[src/rtl/reg_bus_master.sv]
// Initiator for the two-phase MCU register bus: an address strobe, then a data strobe (write) or a readback sample (read).
// Optional macro REG_BUS_ADDR_CACHE_EN skips the address phase when the target address matches the last one sent.
module reg_bus_master #(
  parameter int SETUP_CYC = 1,
  parameter int PULSE_CYC = 2,
  parameter int HOLD_CYC  = 1,
  parameter int READ_WAIT = 2
) (
  input  logic       CLK,
  input  logic       RESET,
  input  logic       REQ_VALID,
  output logic       REQ_READY,
  input  logic       REQ_WRITE,
  input  logic [4:0] REQ_ADDR,
  input  logic [7:0] REQ_DATA,
  output logic       RSP_VALID,
  output logic [7:0] RSP_DATA,
  output logic       BUSY,
  output logic       BUS_ADDR_OR_DATA,
  output logic       BUS_WRITE,
  output logic [7:0] BUS_DATA_OUT,
  input  logic [7:0] BUS_DATA_IN
);

  typedef enum logic [2:0] {
    IDLE    = 3'd0,
    A_SETUP = 3'd1,
    A_PULSE = 3'd2,
    A_HOLD  = 3'd3,
    D_SETUP = 3'd4,
    D_PULSE = 3'd5,
    D_HOLD  = 3'd6,
    R_WAIT  = 3'd7
  } state_t;

  localparam logic [7:0] SETUP_LD = 8'(SETUP_CYC - 1);
  localparam logic [7:0] PULSE_LD = 8'(PULSE_CYC - 1);
  localparam logic [7:0] HOLD_LD  = 8'(HOLD_CYC - 1);
  localparam logic [7:0] WAIT_LD  = 8'(READ_WAIT - 1);

  state_t     state_r, state_next_s;
  logic [7:0] cnt_r, cnt_next_s;
  logic       accept_s, cache_hit_s, rsp_valid_next_s;
  logic       aod_next_s;
  logic [7:0] dout_next_s, rsp_data_next_s;
  logic       req_ready_r, busy_r, rsp_valid_r, bus_aod_r, bus_write_r, write_r;
  logic [7:0] rsp_data_r, bus_dout_r, data_r;

`ifdef REG_BUS_ADDR_CACHE_EN
  logic       cache_valid_r, set_cache_s;
  logic [4:0] last_addr_r;
`endif

  // Each state's dwell is (N-1) on the shared down-counter; advance on zero.
  function automatic logic [7:0] load_value(input state_t s);
    logic [7:0] v;
    case (s)
      A_SETUP, D_SETUP: v = SETUP_LD;
      A_PULSE, D_PULSE: v = PULSE_LD;
      A_HOLD,  D_HOLD:  v = HOLD_LD;
      R_WAIT:           v = WAIT_LD;
      default:          v = 8'd0;
    endcase
    return v;
  endfunction

  // Address-cache hit detection on the request about to be accepted.
`ifdef REG_BUS_ADDR_CACHE_EN
  assign cache_hit_s = cache_valid_r && (REQ_ADDR == last_addr_r);
`else
  assign cache_hit_s = 1'b0;
`endif

  // Next-state, counter and next-output logic.
  always_comb begin
    state_next_s     = state_r;
    accept_s         = 1'b0;
    aod_next_s       = bus_aod_r;
    dout_next_s      = bus_dout_r;
    rsp_valid_next_s = 1'b0;
    rsp_data_next_s  = rsp_data_r;
`ifdef REG_BUS_ADDR_CACHE_EN
    set_cache_s      = 1'b0;
`endif
    case (state_r)
      IDLE: begin
        if (REQ_VALID) begin
          accept_s = 1'b1;
          if (cache_hit_s) begin
            if (REQ_WRITE) begin
              state_next_s = D_SETUP;
              aod_next_s   = 1'b0;
              dout_next_s  = REQ_DATA;
            end else begin
              state_next_s = R_WAIT;
            end
          end else begin
            state_next_s = A_SETUP;
            aod_next_s   = 1'b1;
            dout_next_s  = {3'b000, REQ_ADDR};
          end
        end else begin
          state_next_s = IDLE;
        end
      end
      A_SETUP: if (cnt_r == 8'd0) state_next_s = A_PULSE; else state_next_s = A_SETUP;
      A_PULSE: if (cnt_r == 8'd0) state_next_s = A_HOLD;  else state_next_s = A_PULSE;
      A_HOLD: begin
        if (cnt_r == 8'd0) begin
`ifdef REG_BUS_ADDR_CACHE_EN
          set_cache_s = 1'b1;
`endif
          if (write_r) begin
            state_next_s = D_SETUP;
            aod_next_s   = 1'b0;
            dout_next_s  = data_r;
          end else begin
            state_next_s = R_WAIT;
          end
        end else begin
          state_next_s = A_HOLD;
        end
      end
      D_SETUP: if (cnt_r == 8'd0) state_next_s = D_PULSE; else state_next_s = D_SETUP;
      D_PULSE: if (cnt_r == 8'd0) state_next_s = D_HOLD;  else state_next_s = D_PULSE;
      D_HOLD:  if (cnt_r == 8'd0) state_next_s = IDLE;    else state_next_s = D_HOLD;
      R_WAIT: begin
        if (cnt_r == 8'd0) begin
          state_next_s     = IDLE;
          rsp_valid_next_s = 1'b1;
          rsp_data_next_s  = BUS_DATA_IN;
        end else begin
          state_next_s = R_WAIT;
        end
      end
      default: state_next_s = IDLE;
    endcase

    if (state_next_s != state_r) begin
      cnt_next_s = load_value(state_next_s);
    end else if (cnt_r != 8'd0) begin
      cnt_next_s = cnt_r - 8'd1;
    end else begin
      cnt_next_s = cnt_r;
    end
  end

  // State, counter, captured request and registered outputs.
  always_ff @(posedge CLK or posedge RESET) begin
    if (RESET) begin
      state_r     <= IDLE;
      cnt_r       <= 8'd0;
      req_ready_r <= 1'b1;
      busy_r      <= 1'b0;
      rsp_valid_r <= 1'b0;
      rsp_data_r  <= 8'h00;
      bus_aod_r   <= 1'b0;
      bus_write_r <= 1'b0;
      bus_dout_r  <= 8'h00;
      write_r     <= 1'b0;
      data_r      <= 8'h00;
    end else begin
      state_r     <= state_next_s;
      cnt_r       <= cnt_next_s;
      req_ready_r <= (state_next_s == IDLE);
      busy_r      <= (state_next_s != IDLE);
      rsp_valid_r <= rsp_valid_next_s;
      rsp_data_r  <= rsp_data_next_s;
      bus_aod_r   <= aod_next_s;
      bus_write_r <= (state_next_s == A_PULSE) || (state_next_s == D_PULSE);
      bus_dout_r  <= dout_next_s;
      if (accept_s) begin
        write_r <= REQ_WRITE;
        data_r  <= REQ_DATA;
      end
    end
  end

`ifdef REG_BUS_ADDR_CACHE_EN
  // last_addr tracks the in-flight address; it is trusted only once its address phase completes.
  always_ff @(posedge CLK or posedge RESET) begin
    if (RESET) begin
      cache_valid_r <= 1'b0;
      last_addr_r   <= 5'd0;
    end else begin
      if (accept_s) last_addr_r <= REQ_ADDR;
      if (set_cache_s) cache_valid_r <= 1'b1;
    end
  end
`endif

  assign REQ_READY        = req_ready_r;
  assign BUSY             = busy_r;
  assign RSP_VALID        = rsp_valid_r;
  assign RSP_DATA         = rsp_data_r;
  assign BUS_ADDR_OR_DATA = bus_aod_r;
  assign BUS_WRITE        = bus_write_r;
  assign BUS_DATA_OUT     = bus_dout_r;

endmodule

[config.mk]
export PLATFORM = ihp-sg13g2
export DESIGN_NAME = reg_bus_master
export DESIGN_NICKNAME = d
export VERILOG_FILES = /design/src/rtl/reg_bus_master.sv
export SDC_FILE = /design/constraint.sdc
export NUM_CORES = 1
export LEC_CHECK = 0
export ABC_AREA = 1
export BUFFER_PORTS_ARGS = -buffer_cell sg13g2_buf_2
export CAP_MARGIN = 30
export CORE_UTILIZATION = 33
export CTS_CLUSTER_SIZE = 6
export DETAILED_ROUTE_END_ITERATION = 6
export HOLD_SLACK_MARGIN = 0.15
export PLACE_DENSITY = 0.56
export SYNTH_ARGS = -nofsm -noshare
export SYNTH_HDL_FRONTEND = slang
export SYNTH_SLANG_ARGS = --single-unit
[constraint.sdc]
create_clock -name CLK -period 1.4 [get_ports CLK]
set_clock_uncertainty 0.1 [all_clocks]
set_input_delay 0.14 -clock CLK [delete_from_list [all_inputs] [get_ports CLK]]
set_output_delay 0.14 -clock CLK [all_outputs]
set_load 0.05 [all_outputs]
==> results of run 1 <==
-- worst min-delay path, stage by stage --
cell and delay (ns):
buf_2 0.06, nand3b_1 0.05, buf_1 0.15, a21oi_1 0.09
-- final timing paths --
kind,from,end,depth (start not counted)
max,cnt_r[2]$_DFFE_PP0P_,cnt_r[0]$_DFFE_PP0P_,12
min,REQ_VALID,data_r[3]$_DFFE_PP0P_,4
max reg2reg,cnt_r[2]$_DFFE_PP0P_,cnt_r[0]$_DFFE_PP0P_,12
min reg2reg,data_r[7]$_DFFE_PP0P_,BUS_DATA_OUT[7]$_DFFE_PP0P_,2
max in group asynchronous,RESET,cnt_r[4]$_DFFE_PP0P_,4
min in group asynchronous,RESET,state_r[2]$_DFF_PP0_,3
-- layer usage --
metal	wire length, um	global-route usage [%]
Metal2	3630	12.4
Metal3	2580	7.49
Metal4	22	0
Metal5	0	0
-- state kept, by name, summed over array words and instances, names as in the netlist --
signal            cells
BUS_WRITE             1
cnt_r                 8
BUSY                  1
state_r               3
REQ_READY             1
RSP_DATA              8
BUS_DATA_OUT          8
write_r               1
data_r                8
BUS_ADDR_OR_DATA      1
RSP_VALID             1
-- report_power, final --
group | switching (W) | internal, W | total [W]
sequential | 0.000156 | 0.00229 | 0.00244
combinational | 0.00115 | 0.000903 | 0.00205
clock | 0.000282 | 0.000251 | 0.000534
total | 0.00159 | 0.00344 | 0.00503
-- cell families after synthesis --
group                  count (synthesis)  share of synthesized area [%]
AO/OA/AOI/OAI                         29                           7.81
XOR/XNOR                               1                          0.431
buffers and inverters                 37                           6.95
flip-flops                            41                           59.6
multiplexers                          12                           6.46
AND/OR/NAND/NOR                       72                           18.7
-- layout make-up --
type	instances	area (um2)	area share [%]
inverters	29	160	3.29
clock buffers	9	131	2.69
multi-input cells	114	1220	25.2
repair buffers	113	1290	26.6
flip-flops and latches	41	2010	41.4
clock inverters	7	38.1	0.784
-- metrics by stage --
stage,total power [W],setup TNS [ns]
6_report,0.00503,-0.230
3_3_place_gp,0.00413,0
2_1_floorplan,0.00364,0
5_1_grt,0.00532,-3.61
3_5_place_dp,0.00415,-0.292
4_1_cts,0.00483,-0.302
-- Yosys cell counts --
library cell   n  area, um2
or3_1          1       12.7
nor2_2         3       32.7
nor3_2         1       16.3
xnor2_1        1       14.5
nor2b_2        3       38.1
nand3b_1       2       25.4
and2_1         2       18.1
mux2_1        12        218
nand2_2        2       21.8
nand2_1       21        152
nor3_1         1       9.07
buf_1          5       36.3
buf_2          1       9.07
inv_2          1       7.26
a21oi_1       17        154
inv_1         28        152
nand4_1        4       43.5
nor2_1        22        160
nand2b_2       2       29.0
o21ai_1       12        109
dfrbpq_1      41       2010
nor2b_1        1       9.07
nand2b_1       1       9.07
nand3_1        6       54.4
buf_4          2       29.0
-- timing repair --
item	in CTS	in global routing
endpoints found under the setup margin	8	29
hold buffers	23	0
pin swaps	10	6
setup buffers	9	3
gates resized for setup	6	31
gates cloned	0	0
endpoints found under the hold margin	23	0
==> impl_metrics.toml, run 1 <==
[run_status]
status = "finished, violations left"
violations = "setup timing"

[routing]
ant_nets = 0
finalWirelength_um = 6240
vias = 1539
firstDrtPassIters = 4
wire_per_inst_um = 19.9
drc = 0
drtIter0Drc = 51
via_per_inst = 4.92

[timing]
grt_setup_unrepaired = "true"
slew_viol_final = 0
whs_ns = 0.191
drv_fanout = 0
setup_slack_ns = -0.0467
setup_viol = 13
max_slew.worst_pin.slew_ns = 0.228
final-hold-violation-count = 0
fmax_mhz = 691
timing.final.crit_share_pct = 103
relSlewSlack_pct = 90.9
min_period_ns = 1.45

[power_and_ir_drop]
power_leakage_nw = 344
power.density_nw_per_um2 = 1030
ir_drop_v = 0.00790

[global_route]
antenna_found_initial = 0
overflow = 0
grt_use_total_pct = 4.84
grt_pass1_wl_um = 9820
grt_pass1_vias = 1635
grt_max_degree = 9

[finish]
stdcell_count = 313
mostFrequentLayoutCell = "buf_2"
drive_gt1_share_pct = 32.3
final_util_pct = 49.3
syn2layout_area_growth_pct = 44.2
layout.nets = 333
final_area_um2 = 4860
antenna_cells = 0
final_cell_mix = "buf_2, dfrbpq_1, inv_1, buf_1, dlygate4sd3_1"
nFillCells = 586

[worst_setup_path]
crit_buf_inv = 2
crit_required_ns = 1.42
cp-start-kind = "flip-flop"
rrSetupSlack_ns = -0.05
critical_path.cell_chain = "nand2b_2 > nor3_2 > nand3_1 > buf_4 > nand2b_2 > nor2b_2 > nor2_2 > o21ai_1 > buf_2 > nand2_2 > nor2_2 > nor2b_2"
critPathKind = "flip-flop to flip-flop"
crit_slowest_cell = "dfrbpq_1"
crit_path_end_kind = "flip-flop"
max_stage_delay_ns = 0.18
cp_max_fo = 7
cp.arrival_ns = 1.47
crit_family = "simple AND/OR/NAND/NOR gates"

[floorplan]
dieWidth_um = 136
rows = 26
fp.dieArea_um2 = 18500
core-area_um2 = 9860
n_tap_cell = 0
die_y_um = 136
start_util_pct = 34.2
ios = 46

[clocking]
cts_tree = "done"
cts-root-buf = "buf_4"
cts.sinks = 41
clkLatencyLatePin_ns = 0.23
path_clk_slew_ns = 0.05
cts_buffer_depth = 2
cts_buffers = 9
htreeDepth = 3

[placed_design]
gp_routability_congestion = 0.452
placed_area_um2 = 3980
dp_hpwl_um = 4500
dp_slack_ns = -0.0494
port_buffers = 45
dpl.cell_count = 262

[synthesis]
synth_fp_nets = 217
syn_avg_cell_area_um2 = 17.5
ys_ff_latch = 41
netlist_instances = 192
seq_area_frac_synth_pct = 59.6
synth.distinct_cells = 25
netlist_area_um2 = 3370
synth_warnings = 1

[hold_path]
hp-class = "input port to flip-flop"

[flow_run]
drv_cap = 0
Power figures use the tool's default switching activity.
==> run 2: changes to the inputs <==
Settings changed: BUFFER_PORTS_ARGS -buffer_cell sg13g2_buf_2 to not set, DONT_BUFFER_PORTS set to 1, PLACE_DENSITY 0.56 to 0.5.
==> run 2 against run 1 <==
Net effect: the flow still finishes with violations (setup timing); core utilization is 5.1 points lower; worst setup slack better by 0.0020 ns; clock power is 0.9% lower; register-to-register slack hardly changed; die area stayed put; sequential cell count stayed put; critical path type unchanged.
==> impl_metrics.toml, run 2 (same netlist as run 1, synthesis figures left out) <==
[worst_setup_path]
cp_max_fo = 7
critPathKind = "flip-flop to flip-flop"
reg2reg_from = "cnt_r[4]$_DFFE_PP0P_"
startpoint = "cnt_r[4]$_DFFE_PP0P_"
crit_required_ns = 1.42
cp-start-kind = "flip-flop"
crit_path_end_kind = "flip-flop"
cp.arrival_ns = 1.46

[flow_run]
drv_cap = 0

[timing]
setup_slack_ns = -0.0447
setup_viol = 6
grt_setup_unrepaired = "true"
max_slew.worst_pin.slew_ns = 0.254
finalSetupTns_ns = -0.0903
slew_viol_final = 0
min_period_ns = 1.44
fmax_mhz = 692
timing.final.crit_share_pct = 103
relSlewSlack_pct = 89.9
drv_fanout = 0
final-hold-violation-count = 0

[clocking]
cts_buffers = 9
cts-root-buf = "buf_4"
cts_tree = "done"
cts.sinks = 41
htreeDepth = 3
cts_buffer_depth = 2
clkLatencyLatePin_ns = 0.23
path_clk_slew_ns = 0.04

[floorplan]
ios = 46
start_util_pct = 34.2
fp.dieArea_um2 = 18500
dieWidth_um = 136
n_tap_cell = 0
die_y_um = 136
core-area_um2 = 9860
rows = 26

[finish]
final_util_pct = 44.2
nFillCells = 596
final_cell_mix = "dfrbpq_1, buf_1, inv_1, dlygate4sd3_1, nand2_1"
drive_gt1_share_pct = 19.6
antenna_cells = 0
layout.nets = 290
mostFrequentLayoutCell = "dfrbpq_1"
syn2layout_area_growth_pct = 29.4

[power_and_ir_drop]
power_leakage_nw = 369
power.density_nw_per_um2 = 1090
ir_drop_v = 0.00795
total_power_w = 0.00476

[routing]
wl_metal2_um = 3270
via_per_inst = 5.26
finalWirelength_um = 6010
drtIter0Drc = 68
wl_metal4_um = 107
drc = 0
firstDrtPassIters = 4
wire_per_inst_um = 22.3
ant_nets = 0
vias = 1419
dr_wl_metal3_um = 2630

[placed_design]
port_buffers = 0
gp_routability_congestion = 0.453
dp_hpwl_um = 4240

[global_route]
antenna_found_initial = 0
grt_pass1_vias = 1476
grt_use_total_pct = 4.69
grt_max_degree = 9
overflow = 0
grt_pass1_wl_um = 9530

[run_status]
violations = "setup timing"
status = "finished, violations left"

[hold_path]
hp-class = "flip-flop to flip-flop"
worstHoldStart = "data_r[6]$_DFFE_PP0P_"
run 2: path summary, 6_finish.rpt:
path	end	slack (ns)	cells past startpoint
min in group asynchronous	cnt_r[5]$_DFFE_PP0P_	0.44	2
worst max-delay path	cnt_r[0]$_DFFE_PP0P_	-0.04	13
worst min register to register	BUS_DATA_OUT[6]$_DFFE_PP0P_	0.19	2
max in group asynchronous	BUS_DATA_OUT[6]$_DFFE_PP0P_	0.40	4
worst max register to register	cnt_r[0]$_DFFE_PP0P_	-0.04	13
worst min-delay path	BUS_DATA_OUT[6]$_DFFE_PP0P_	0.19	2
run 2: critical path, stage by stage (launching register included):
cell	delay, ns
dfrbpq_2	0.19
nor2_2	0.07
nand2_2	0.06
nor3_2	0.12
nand3_1	0.11
buf_4	0.12
buf_2	0.09
a21oi_2	0.06
nand3_1	0.13
and2_1	0.11
nand2_1	0.04
nand2_2	0.06
nor2_2	0.05
nor2b_2	0.03
run 2: per-layer routing:
layer	vias to the layer above	global-route usage, %	share of wire [%]
Metal1	794	-	-
Metal2	605	12.0	54
Metal3	20	7.33	44
Metal4	0	0	1.8
Metal5	-	0	0
run 2: stage by stage:
| stage | setup slack (ns) | instances | hold WS, ns | instance area [um2] |
|---|---|---|---|---|
| finish | -0.0447 | 270 | 0.194 | 4360 |
| global route | -0.159 | 270 | 0.213 | 4360 |
| CTS | -0.0573 | 267 | 0.195 | 4240 |
| detailed placement | -0.0667 | 210 | 0.160 | 3510 |
| global placement | -0.0216 | 210 | 0.159 | 3510 |
| floorplan | 0.00667 | 192 | 0.154 | 3370 |
run 2: cell type report:
class	count	area, um2	share of cell area [%]
Inverter	29	161	3.70
Clock buffer	9	131	3.00
Multi-Input combinational cell	114	1200	27.6
Clock inverter	7	38.1	0.874
Sequential cell	41	2010	46.2
Timing Repair Buffer	70	811	18.6
run 2: what timing repair did:
action,CTS,global route
setup buffers,17,6
setup endpoints to repair,17,28
pin swaps,12,8
hold buffers,24,0
resized for setup,12,18
endpoints found under the hold margin,25,0
run 2: report_power, final:
group,switching [W],internal [W]
registers,0.000593,0.00229
clock network,0.000278,0.000251
logic,0.000663,0.000680
==> run 3: changes to the inputs <==
Settings changed: RECOVER_POWER set to 50.
==> run 3 against run 2 <==
Net effect: the flow still finishes with violations (setup timing); clock-buffer cell count is the same; critical path depth is the same; non-clock buffer count is the same; global-route usage is the same; maximum frequency is essentially flat; wire length shrank 0.20%; largest cell class unchanged.
==> impl_metrics.toml, run 3 (same netlist as run 1, synthesis figures left out) <==
[worst_setup_path]
cp.arrival_ns = 1.46
crit_required_ns = 1.42
critPathKind = "flip-flop to flip-flop"
cp-start-kind = "flip-flop"
cp_max_fo = 7
r2r_cells = 13
critical_path.cell_chain = "nor2_2 > nand2_2 > nor3_2 > nand3_1 > buf_4 > buf_2 > a21oi_2 > nand3_1 > and2_1 > nand2_1 > nand2_2 > nor2_2 > nor2b_2"
max_stage_delay_ns = 0.19
reg2reg_from = "cnt_r[4]$_DFFE_PP0P_"
crit_family = "simple AND/OR/NAND/NOR gates"
crit_slowest_cell = "dfrbpq_2"
crit_buf_inv = 2
rrSetupSlack_ns = -0.04
reg2reg_to = "cnt_r[0]$_DFFE_PP0P_"
crit_path_end_kind = "flip-flop"

[timing]
final-hold-violation-count = 0
timing.final.crit_share_pct = 103
relSlewSlack_pct = 89.9
finalSetupTns_ns = -0.0918
grt_setup_unrepaired = "true"
setup_slack_ns = -0.0441
max_slew.worst_pin.slew_ns = 0.254
min_period_ns = 1.44
drv_fanout = 0
slew_viol_final = 0
setup_viol = 6
fmax_mhz = 692

[clocking]
cts_buffer_depth = 2
cts_tree = "done"
clkLatencyLatePin_ns = 0.23
path_clk_slew_ns = 0.04
htreeDepth = 3
cts.sinks = 41
cts_buffers = 9
cts-root-buf = "buf_4"

[global_route]
antenna_found_initial = 0
grt_pass1_vias = 1476
grt_pass1_wl_um = 9530
overflow = 0
grt_max_degree = 9
grt_use_total_pct = 4.69

[hold_path]
holdPathEnd = "BUS_DATA_OUT[6]$_DFFE_PP0P_"
hp-class = "flip-flop to flip-flop"
hold_depth = 2
worstHoldStart = "data_r[6]$_DFFE_PP0P_"

[flow_run]
drv_cap = 0

[power_and_ir_drop]
ir_drop_v = 0.00795
power_leakage_nw = 369
power.density_nw_per_um2 = 1090

[floorplan]
rows = 26
die_y_um = 136
dieWidth_um = 136
core-area_um2 = 9860
ios = 46
start_util_pct = 34.2
n_tap_cell = 0
fp.dieArea_um2 = 18500

[finish]
mostFrequentLayoutCell = "dfrbpq_1"
drive_gt1_share_pct = 19.3
final_cell_mix = "dfrbpq_1, buf_1, inv_1, dlygate4sd3_1, nand2_1"
final_util_pct = 44.2
antenna_cells = 0
syn2layout_area_growth_pct = 29.3
layout.nets = 290

[placed_design]
port_buffers = 0
gp_routability_congestion = 0.453
dp_hpwl_um = 4240

[routing]
firstDrtPassIters = 4
drtIter0Drc = 67
wire_per_inst_um = 22.2
drc = 0
via_per_inst = 5.25
finalWirelength_um = 6000
ant_nets = 0
vias = 1417

[run_status]
violations = "setup timing"
status = "finished, violations left"
run 3: repair_timing:
| item | 4_1_cts | 5_1_grt |
|---|---|---|
| pin swaps | 12 | 8 |
| endpoints found under the hold margin | 25 | 0 |
| setup buffers | 17 | 6 |
| resized for setup | 12 | 18 |
| hold buffers | 24 | 0 |
| endpoints found under the setup margin | 17 | 28 |
run 3: layout make-up:
type                            count  area (um2)
Fill cell                         596        5500
Sequential cell                    41        2010
Multi-Input combinational cell    114        1200
Timing Repair Buffer               70         809
Inverter                           29         161
Clock buffer                        9         131
Clock inverter                      7        38.1
run 3: worst min-delay path: stages, from the launching register on:
cell and delay, ns:
dfrbpq_1 0.18, nand3_1 0.04, o21ai_1 0.04
run 3: power breakdown:
part           switching [W]  total, W  internal (W)
Sequential          0.000593   0.00288       0.00229
Combinational       0.000663   0.00134      0.000680
Clock               0.000278  0.000530      0.000251
Total                0.00153   0.00476       0.00322
run 3: worst max path at each step:
stage	start	endpoint	slack, ns	cells after the start
6_report	cnt_r[4]$_DFFE_PP0P_	cnt_r[0]$_DFFE_PP0P_	-0.04	13
5_1_grt	cnt_r[4]$_DFFE_PP0P_	cnt_r[0]$_DFFE_PP0P_	-0.16	13
4_1_cts	cnt_r[4]$_DFFE_PP0P_	cnt_r[0]$_DFFE_PP0P_	-0.06	13
3_5_place_dp	cnt_r[4]$_DFFE_PP0P_	cnt_r[1]$_DFFE_PP0P_	-0.07	11
3_3_place_gp	cnt_r[4]$_DFFE_PP0P_	cnt_r[4]$_DFFE_PP0P_	-0.02	11
2_1_floorplan	cnt_r[2]$_DFFE_PP0P_	cnt_r[0]$_DFFE_PP0P_	0.007	11
run 3: metrics by stage:
stage / std cells / power, W / setup WS [ns] / instance area (um2) / hold WS [ns]
6_report: 270 / 0.00476 / -0.0441 / 4360 / 0.194
5_1_grt: 270 / 0.00503 / -0.159 / 4360 / 0.213
4_1_cts: 267 / 0.00466 / -0.0573 / 4240 / 0.195
3_5_place_dp: 210 / 0.00393 / -0.0667 / 3510 / 0.160
3_3_place_gp: 210 / 0.00393 / -0.0216 / 3510 / 0.159
2_1_floorplan: 192 / 0.00364 / 0.00667 / 3370 / 0.154
run 3: routing by layer:
layer	vias to the layer above	share of wire [%]	track usage, %	wire length (um)
Metal1	795	-	-	-
Metal2	608	55	12.0	3290
Metal3	14	44	7.33	2620
Metal4	0	1.3	0	79
Metal5	-	0	0	0
